**src/rtl/cpu_defs.sv**
```systemverilog
// cpu_defs: shared fetch address map and PC defaults for CP0 and next-PC logic
package cpu_defs;
    localparam int unsigned WIDTH_D = 32;
    localparam logic [31:0] RESET_VEC_D = 32'h0000_3000;
    localparam logic [31:0] EXC_VEC_D = 32'h0000_4180;
    localparam int unsigned STEP_D = 4;
    localparam logic [31:0] IMEM_LO_D = 32'h0000_3000;
    localparam logic [31:0] IMEM_HI_D = 32'h0000_6FFC;
endpackage

```
**src/rtl/pc_pend_buf.sv**
```systemverilog
// pc_pend_buf: one-deep buffer holding a redirect that arrived while fetch was stalled
import cpu_defs::*;
module pc_pend_buf #(
    parameter int unsigned WIDTH = WIDTH_D
) (
    input  logic             clk,
    input  logic             reset,
    input  logic             flush,
    input  logic             capture,
    input  logic             consume,
    input  logic [WIDTH-1:0] target,
    output logic             pend_valid,
    output logic [WIDTH-1:0] pend_target
);
    always_ff @(posedge clk) begin
        if (!reset) begin
            pend_valid <= 1'b0;
            pend_target <= '0;
        end else if (flush) begin
            pend_valid <= 1'b0;
        end else if (capture) begin
            pend_valid <= 1'b1;
            pend_target <= target;
        end else if (consume) begin
            pend_valid <= 1'b0;
        end
    end
endmodule

```
**src/rtl/pc_gen.sv**
```systemverilog
// pc_gen: fetch-stage PC register with prioritised next-PC select and fetch address fault flag
import cpu_defs::*;
module pc_gen #(
    parameter int unsigned      WIDTH     = WIDTH_D,
    parameter logic [WIDTH-1:0] RESET_VEC = WIDTH'(RESET_VEC_D),
    parameter logic [WIDTH-1:0] EXC_VEC   = WIDTH'(EXC_VEC_D),
    parameter int unsigned      STEP      = STEP_D,
    parameter logic [WIDTH-1:0] IMEM_LO   = WIDTH'(IMEM_LO_D),
    parameter logic [WIDTH-1:0] IMEM_HI   = WIDTH'(IMEM_HI_D)
) (
    input  logic             clk,
    input  logic             reset,
    input  logic             stall,
    input  logic             req,
    input  logic             eret,
    input  logic [WIDTH-1:0] epc,
    input  logic             redir_valid,
    input  logic [WIDTH-1:0] redir_target,
    output logic [WIDTH-1:0] pc,
    output logic             pend_valid,
    output logic             adel
);
    logic [WIDTH-1:0] pend_target;
    logic [WIDTH-1:0] pc_next;

    // any unstalled edge either uses or supersedes the buffered redirect
    pc_pend_buf #(.WIDTH(WIDTH)) u_pend (
        .clk(clk),
        .reset(reset),
        .flush(req | eret),
        .capture(stall & redir_valid),
        .consume(~stall),
        .target(redir_target),
        .pend_valid(pend_valid),
        .pend_target(pend_target)
    );

    always_comb begin
        pc_next = req ? EXC_VEC :
                  eret ? epc :
                  stall ? pc :
                  redir_valid ? redir_target :
                  pend_valid ? pend_target : pc + WIDTH'(STEP);
        adel = (pc[1:0] != 2'b00) || (pc < IMEM_LO) || (pc > IMEM_HI);
    end

    always_ff @(posedge clk) begin
        if (!reset) pc <= RESET_VEC;
        else pc <= pc_next;
    end
endmodule

```
**config.mk**
```make
export PLATFORM = asap7
export DESIGN_NAME = pc_gen
export DESIGN_NICKNAME = d
export VERILOG_FILES = /design/src/rtl/cpu_defs.sv /design/src/rtl/pc_pend_buf.sv /design/src/rtl/pc_gen.sv
export SDC_FILE = /design/constraint.sdc
export NUM_CORES = 1
export LEC_CHECK = 0
export BUFFER_PORTS_ARGS = -buffer_cell BUFx2_ASAP7_75t_R
export CAP_MARGIN = 20
export CORE_UTILIZATION = 30
export CORNER = TC
export CTS_BUF_LIST = BUFx8_ASAP7_75t_R
export DETAILED_ROUTE_END_ITERATION = 7
export PLACE_DENSITY_LB_ADDON = 0.2
export SLEW_MARGIN = 5
export SYNTH_ARGS = -nofsm -noshare
export SYNTH_HDL_FRONTEND = slang
export SYNTH_SLANG_ARGS = --single-unit
export TNS_END_PERCENT = 5
```
**constraint.sdc**
```tcl
# times in ps, capacitances in fF
create_clock -name clk -period 350 [get_ports clk]
set_input_delay 17.5 -clock clk [delete_from_list [all_inputs] [get_ports clk]]
set_output_delay 17.5 -clock clk [all_outputs]
set_load 1 [all_outputs]
```
==> results of run 1 <==
-- state kept, by name, indices dropped and copies added, names as in the netlist --
register            count
pc                     32
u_pend.pend_valid       1
u_pend.pend_target     32
-- cell usage in the layout (no fill, tap or decap), drive strengths merged --
master  instances
BUF           173
DFFHQN         65
OA211          60
INV            55
AO21           51
NAND2          41
OR3            29
OA21           29
NOR2           16
OAI21          14
AO32           14
AND2           13
OR4            13
XNOR2          13
AO221          10
AND3           10
OR2             8
AOI21           7
AND4            5
OAI22           3
OR5             3
AND5            2
AOI211          1
NOR3            1
AOI221          1
-- worst register-to-register path, stage by stage, from the launching register on --
cell,delay [ps]
DFFHQNx1,64
OR3x1,49
OR3x1,48
OR4x1,57
OR4x1,42
AO221x1,29
AO32x1,30
-- metal layers --
metal | wire length, um | share of wire, % | vias to the layer above
M1 | - | - | 2070
M2 | 727 | 40 | 3007
M3 | 883 | 48 | 344
M4 | 158 | 8.6 | 67
M5 | 67 | 3.6 | 0
M6 | 0 | 0 | 0
M7 | 0 | 0 | -
-- final cells by class --
class / instances / area share [%]
clock buffers: 13 / 3.058
well taps: 102 / 3.998
inverters: 53 / 3.116
flip-flops and latches: 65 / 25.48
repair buffers: 160 / 16.17
clock inverters: 2 / 0.1764
multi-input cells: 344 / 48.00
-- cells by family after synthesis --
family / after synthesis / synth area share, %
AO/OA/AOI/OAI: 190 / 34.76
AND/OR/NAND/NOR: 141 / 21.44
buffers and inverters: 91 / 8.561
flip-flops: 65 / 31.71
XOR/XNOR: 13 / 3.537
-- power by group through the flow --
stage | Sequential [mW] | Combinational (mW) | Clock [mW]
2_1_floorplan | 0.249 | 0.0767 | 0
3_3_place_gp | 0.249 | 0.112 | 0
3_5_place_dp | 0.250 | 0.111 | 0
4_1_cts | 0.243 | 0.119 | 0.214
5_1_grt | 0.244 | 0.124 | 0.220
6_report | 0.243 | 0.118 | 0.211
-- path summary, 6_finish.rpt --
| check | start | end | slack [ps] | cells after the start |
|---|---|---|---|---|
| worst max register to register | pc[6]$_SDFFE_PP0P_ | pc[26]$_SDFFE_PP0P_ | 26 | 6 |
| worst min-delay path | epc[16] | pc[16]$_SDFFE_PP0P_ | 4 | 3 |
| worst max-delay path | pc[6]$_SDFFE_PP0P_ | pc[26]$_SDFFE_PP0P_ | 26 | 6 |
| worst min register to register | pc[25]$_SDFFE_PP0P_ | pc[25]$_SDFFE_PP0P_ | 70 | 1 |
==> results.toml, run 1 <==
[run_status]
outcome = "completed"

[synthesis]
ys.flop_type = "DFFHQNx1"
synth_cell_types = 27
synth_top_cell_by_area = "DFFHQNx1"
synth.area.top_cells = "DFFHQNx1, OA211x2, AO21x1, NAND2x1, OA21x2"
synth_top_area_share_pct = 31.71
syn_nets = 570
ys_warn_count = 1
synthCells = 500
synth_common_cells = "DFFHQNx1, OA211x2, INVx1, AO21x1, NAND2x1"
post-synth-top-count-cell = "DFFHQNx1"
synth_area_um2 = 59.78
async_flop_share_pct = 0
synth_seq_cells = 65
ys_seq_area_share_pct = 31.71
synth.avg_cell_area_um2 = 0.1196

[clock_network]
cts_tree = "done"
clock-root-buffer = "BUFx8"
clkLatencyLatePin_ps = 54
cts_resized = 0
postCtsSetupBuffers = 0
cts.path.max_buffers = 2
cts.sinks = 65
holdBufCountCts = 35
htree_levels = 3
cts.clk_slew.worst_paths_ps = 15
cts_buffers = 9

[pwr]
p_sw_mw = 0.1486
ir_worst_vdd_mv = 2.087
internal_power_mw = 0.4240
p_seq_share_pct = 42.4
swShare_pct = 25.95
combPwrFrac_pct = 20.6
clockPowerShare_pct = 36.9
power_density_mw_per_mm2 = 7699
power.leakage_nw = 65.79
p_total_mw = 0.5727

[critical_path]
critPathMaxStageDelay_ps = 64
endpoint_kind = "flip-flop"
worstSetupPathType = "flip-flop to flip-flop"
arrival_ps = 373
cp_max_fo = 6
crit_family = "simple AND/OR/NAND/NOR gates"
path_cells = "OR3x1 -> OR3x1 -> OR4x1 -> OR4x1 -> AO221x1 -> AO32x1"
critPathBufInv = 0
required_ps = 399
crit_slowest_cell = "DFFHQNx1"
start_kind = "flip-flop"

[timing]
setup_tns_ps = 0
final-hold-violation-count = 0
rsz0062_at_grt = "no"
drv_slew = 0
max_freq_ghz = 3.085
worst_pin_slew_ps = 110.8
relSlewSlack_pct = 65.37
layout_setup_ws_ps = 25.87
min_period_over_period_pct = 92.61
setup_viol = 0
hold_ws_ps = 3.920
fin_skew_ps = 3.357
final.min_clock_period_ps = 324.1

[grt]
busiest_layer = "M2"
grt_util_m2_pct = 18.92
grt_overflow_total = 0
grt_util_m3_pct = 17.21
grt.total_usage_pct = 8.519
use_m4_pct = 3.015
grt_pass1_vias = 5200
grt_max_degree = 40
grt_pass1_wl_mm = 2.761

[route]
dr_total_vias = 5488
ant_nets = 0
avgViaCountPerCell = 7.426
drc = 0
wirelength_mm = 1.837
first_pass_iters = 3
routedWlPerCell_um = 2.486
drt_iter0_drc = 155

[die]
fp.dieW_um = 16.12
die_h_um = 16.12
core_area_um2 = 193.3
start_util_pct = 30.92
die_area_um2 = 259.7
io_pins = 104
fp-row-count = 51

[final_layout]
fin_cells = 739
n_fill_cell = 1026
regArea_um2 = 18.95
stdcell_area_um2 = 74.39
drive_gt1_share_pct = 46.47
utilization_pct = 38.48
antenna_cells = 0
area_delta_synth_final_pct = 24.44
multi_input_area_um2 = 35.71
final_nets = 703

[min_path]
min_path_type = "input port to flip-flop"

[placed_design]
place_hpwl_mm = 1.338
dp_cells = 688
io_buffers = 103
dpl_cell_area_um2 = 69.36
post-place-ws_ps = 33.43
gp_congestion = 0.5550

[run]
cap_violations = 0
No activity file was read; power rests on OpenSTA's default activity.
==> inputs of run 2 (changes only) <==
CORE_MARGIN = 2   (was not set)
SKIP_LAST_GASP = 1   (was not set)
==> run 2 against run 1 <==
Clock power is 17% lower. Core utilization shrank 0.34 points. Largest power group unchanged. Die area increased by 26%. Maximum frequency rose by 0.93%. Global-route usage decreased by 1.5 points.
==> results.toml, run 2 (synthesized netlist as in run 1, its figures left out) <==
[grt]
grt_max_degree = 41
grt_util_m2_pct = 15.73
use_m4_pct = 2.633
grt_pass1_vias = 5094
grt.total_usage_pct = 7.002
grt_overflow_total = 0
busiest_layer = "M2"
grt_pass1_wl_mm = 2.840
grt_util_m3_pct = 13.54

[critical_path]
cp-endpoint = "pc[26]$_SDFFE_PP0P_"
start_kind = "flip-flop"
worstSetupPathType = "flip-flop to flip-flop"
r2r_cells = 6
required_ps = 399
reg2reg_to = "pc[26]$_SDFFE_PP0P_"
cp_max_fo = 6
arrival_ps = 370
cp-startpoint = "pc[6]$_SDFFE_PP0P_"
r2r-start = "pc[6]$_SDFFE_PP0P_"
endpoint_kind = "flip-flop"
r2r_slack_ps = 29

[final_layout]
final_common_cell = "BUFx2"
largest_registers = "pc: 32 flops, u_pend.pend_target: 32 flops, u_pend.pend_valid: 1 flops"
layout_common_cells = "BUFx2, DFFHQNx1, OA211x2, INVx1, AO21x1"
drive_gt1_share_pct = 45.67
final_nets = 700
area_delta_synth_final_pct = 23.34
antenna_cells = 0
utilization_pct = 38.14
stdcell_area_um2 = 73.73

[die]
die_h_um = 18.12
core_area_um2 = 193.3
io_pins = 104
fp.dieW_um = 18.12
die_area_um2 = 328.2
fp-row-count = 51
start_util_pct = 30.92

[timing]
final.min_clock_period_ps = 321.2
rsz0062_at_grt = "no"
worst_pin_slew_ps = 131.1
max_freq_ghz = 3.114
relSlewSlack_pct = 59.03
drv_slew = 0
hold_ws_ps = 3.345
final-hold-violation-count = 0
setup_viol = 0
setup_tns_ps = 0
min_period_over_period_pct = 91.76
fin_skew_ps = 2.947

[route]
drc = 0
avgViaCountPerCell = 7.312
drt_iter0_drc = 108
wirelength_mm = 1.924
routedWlPerCell_um = 2.611
dr_total_vias = 5389
first_pass_iters = 4
ant_nets = 0

[clock_network]
cts_resized = 0
cts.sinks = 65
cts.path.max_buffers = 2
htree_levels = 3
cts_buffers = 9
clkLatencyLatePin_ps = 54
cts_tree = "done"
clock-root-buffer = "BUFx8"
cts.clk_slew.worst_paths_ps = 15

[min_path]
min_path_type = "input port to flip-flop"

[run_status]
outcome = "completed"

[pwr]
combPwrFrac_pct = 22.0
p_sw_mw = 0.1485
ir_worst_vdd_mv = 1.762
internal_power_mw = 0.3888
clockPowerShare_pct = 32.8
p_seq_share_pct = 45.2
power_density_mw_per_mm2 = 7288
power.leakage_nw = 64.82
swShare_pct = 27.64

[placed_design]
gp_congestion = 0.5511
io_buffers = 103
dpl_cell_area_um2 = 69.15
place_hpwl_mm = 1.417

[run]
cap_violations = 0
run 2: changes by cell type in the layout (fill, tap and decap cells not counted):
cell and change:
BUFx3 -4, BUFx6f +1, BUFx8 -4, INVx1 +4, INVx3 +1
run 2: critical path, stage by stage, from the launching register on:
cell and delay [ps]:
DFFHQNx1 63, OR3x1 49, OR3x1 48, OR4x1 56, OR4x1 42, AO221x1 28, AO32x1 30
run 2: routing by layer:
| metal | vias to the layer above | wire length [um] |
|---|---|---|
| M6 | 0 | 0 |
| M3 | 321 | 881 |
| M1 | 2064 | - |
| M5 | 0 | 88 |
| M7 | - | 0 |
| M2 | 2934 | 770 |
| M4 | 70 | 183 |
run 2: final cells by class:
cell class | count | area [um^2]
fill | 1006 | 119.6
tap | 102 | 2.974
sequential | 65 | 18.95
clock buffer | 9 | 1.575
clock inverter | 7 | 0.3791
inverter | 53 | 2.318
multi-input combinational | 344 | 35.71
timing repair buffer | 157 | 11.82
run 2: worst min-delay path by stage:
stage | startpoint | endpoint | slack [ps] | cells after the start
finish | epc[16] | pc[16]$_SDFFE_PP0P_ | 3 | 3
global route | epc[16] | pc[16]$_SDFFE_PP0P_ | 0.4 | 3
CTS | epc[16] | pc[16]$_SDFFE_PP0P_ | 0.9 | 3
detailed placement | epc[26] | pc[26]$_SDFFE_PP0P_ | 47 | 2
global placement | epc[26] | pc[26]$_SDFFE_PP0P_ | 47 | 2
floorplan | epc[26] | pc[26]$_SDFFE_PP0P_ | 29 | 1
run 2: what timing repair did:
item                      4_1_cts  5_1_grt
hold endpoints to repair       36        0
hold buffers                   36        0
setup buffers                   0        0
run 2: through the flow:
stage	worst slack (ps)	cells	power [mW]
after detailed placement	32.94	685	0.3609
after CTS	29.23	737	0.5410
after global placement	38.67	685	0.3608
final	28.85	737	0.5373
after floorplan	28.82	500	0.3255
after global routing	20.80	737	0.5536
run 2: power by group through the flow:
| stage | sequential, mW | combinational (mW) | clock [mW] |
|---|---|---|---|
| after floorplan | 0.249 | 0.0767 | 0 |
| after global routing | 0.244 | 0.124 | 0.186 |
| after detailed placement | 0.250 | 0.111 | 0 |
| after global placement | 0.250 | 0.111 | 0 |
| final | 0.243 | 0.118 | 0.176 |
| after CTS | 0.243 | 0.119 | 0.179 |
==> inputs of run 3 (changes only) <==
CAP_MARGIN = not set   (was 20)
GPL_TIMING_DRIVEN = 0   (was not set)
HOLD_SLACK_MARGIN = 2.0   (was not set)
==> run 3 against run 2 <==
Setup slack lost 22 ps. Maximum frequency shrank 6.5%. Clock skew up 0.12 ps. Via count is 6.7% higher. Sequential power is essentially flat. Global-route usage increased by 0.87 points. Cell count up 2.8%. Die area unchanged. Flip-flop and latch count unchanged. First-iteration DRC count fell by 7.4%. Register-to-register slack lost 22 ps. Largest cell class unchanged. Highest routed layer unchanged.
==> results.toml, run 3 (synthesized netlist as in run 1, its figures left out) <==
[timing]
final.min_clock_period_ps = 343.4
min_period_over_period_pct = 98.11
rsz0062_at_grt = "no"
hold_ws_ps = 5.058
final-hold-violation-count = 0
fin_skew_ps = 3.071
relSlewSlack_pct = 70.42
max_freq_ghz = 2.912
worst_pin_slew_ps = 94.64
drv_slew = 0
setup_viol = 0
setup_tns_ps = 0
layout_setup_ws_ps = 6.607

[placed_design]
gp_congestion = 0.5871
place_hpwl_mm = 1.638
dpl_cell_area_um2 = 70.19
io_buffers = 102
post-place-ws_ps = 4.713

[pwr]
ir_worst_vdd_mv = 1.958
power.leakage_nw = 66.14
power_density_mw_per_mm2 = 7562

[clock_network]
cts.path.max_buffers = 2
htree_levels = 3
cts_resized = 0
cts_buffers = 9
cts.sinks = 65
cts.clk_slew.worst_paths_ps = 16
clock-root-buffer = "BUFx8"
cts_tree = "done"
clkLatencyLatePin_ps = 54

[final_layout]
stdcell_area_um2 = 75.28
n_fill_cell = 1065
final_nets = 721
drive_gt1_share_pct = 47.71
utilization_pct = 38.94
final_common_cell = "BUFx2"
antenna_cells = 0
layout_common_cells = "BUFx2, DFFHQNx1, OA211x2, INVx1, AO21x1"
largest_registers = "pc: 32 flops, u_pend.pend_target: 32 flops, u_pend.pend_valid: 1 flops"
area_delta_synth_final_pct = 25.93

[critical_path]
cp_max_fo = 8
start_kind = "flip-flop"
arrival_ps = 393
worstSetupPathType = "flip-flop to flip-flop"
endpoint_kind = "flip-flop"
required_ps = 400

[die]
core_area_um2 = 193.3
die_h_um = 18.12
io_pins = 104
die_area_um2 = 328.2
fp.dieW_um = 18.12
start_util_pct = 30.92
fp-row-count = 51

[run]
cap_violations = 0

[min_path]
min_path_type = "input port to flip-flop"

[grt]
grt_pass1_vias = 5246
grt_pass1_wl_mm = 3.129
grt_overflow_total = 0
grt.total_usage_pct = 7.877
grt_max_degree = 11

[route]
avgViaCountPerCell = 7.583
drc = 0
drt_iter0_drc = 100
dr_total_vias = 5748
ant_nets = 0
first_pass_iters = 4
routedWlPerCell_um = 2.850
wirelength_mm = 2.160

[run_status]
outcome = "completed"
[run 3: changes by cell type in the layout (fill, tap and decap cells not counted), sizes merged]
cell,delta
BUF,+24
INV,-3
[run 3: repair_timing]
| item | in CTS | in global routing |
|---|---|---|
| setup buffers | 0 | 0 |
| endpoints found under the hold margin | 38 | 1 |
| endpoints found under the setup margin | 0 | 0 |
| hold buffers | 37 | 1 |
[run 3: path summary, 6_finish.rpt]
kind                                     startpoint             endpoint  slack [ps]  cells past startpoint
worst max-delay path             pc[2]$_SDFFE_PP0P_  pc[26]$_SDFFE_PP0P_           7                      7
worst min-delay path                        epc[19]  pc[19]$_SDFFE_PP0P_           5                      3
worst max register to register   pc[2]$_SDFFE_PP0P_  pc[26]$_SDFFE_PP0P_           7                      7
worst min register to register  pc[25]$_SDFFE_PP0P_  pc[25]$_SDFFE_PP0P_          69                      1
[run 3: worst max-delay path, cell delays in order, from the launching register on]
cell and delay (ps):
DFFHQNx1 69, OR4x1 44, BUFx3 27, OR3x1 40, OR4x1 57, OR4x1 43, AO221x1 28, AO32x1 29
[run 3: power breakdown]
group          switching, mW  internal, mW
clock network         0.0865         0.118
registers             0.0106         0.233
logic                 0.0563        0.0644
[run 3: cell type report]
type,instances,area (um^2),area share [%]
multi-input cells,344,35.71,47.43
repair buffers,140,10.21,13.56
inverters,53,2.318,3.080
flip-flops and latches,65,18.95,25.18
clock inverters,4,0.2187,0.2905
well taps,102,2.974,3.951
plain buffers,38,2.799,3.719
clock buffers,12,2.100,2.789
[run 3: metrics by stage]
step,instances,power [mW]
after floorplan,500,0.3255
after detailed placement,704,0.3637
after CTS,757,0.5704
after global placement,704,0.3632
final,758,0.5693
after global routing,758,0.5853
[run 3: layer usage]
metal	track usage, %	vias to the layer above	routed length [um]
M1	-	2107	-
M2	17.81	3124	841
M3	15.17	440	992
M4	2.813	77	232
M5	2.597	0	94
M6	0	0	0
M7	0	-	0
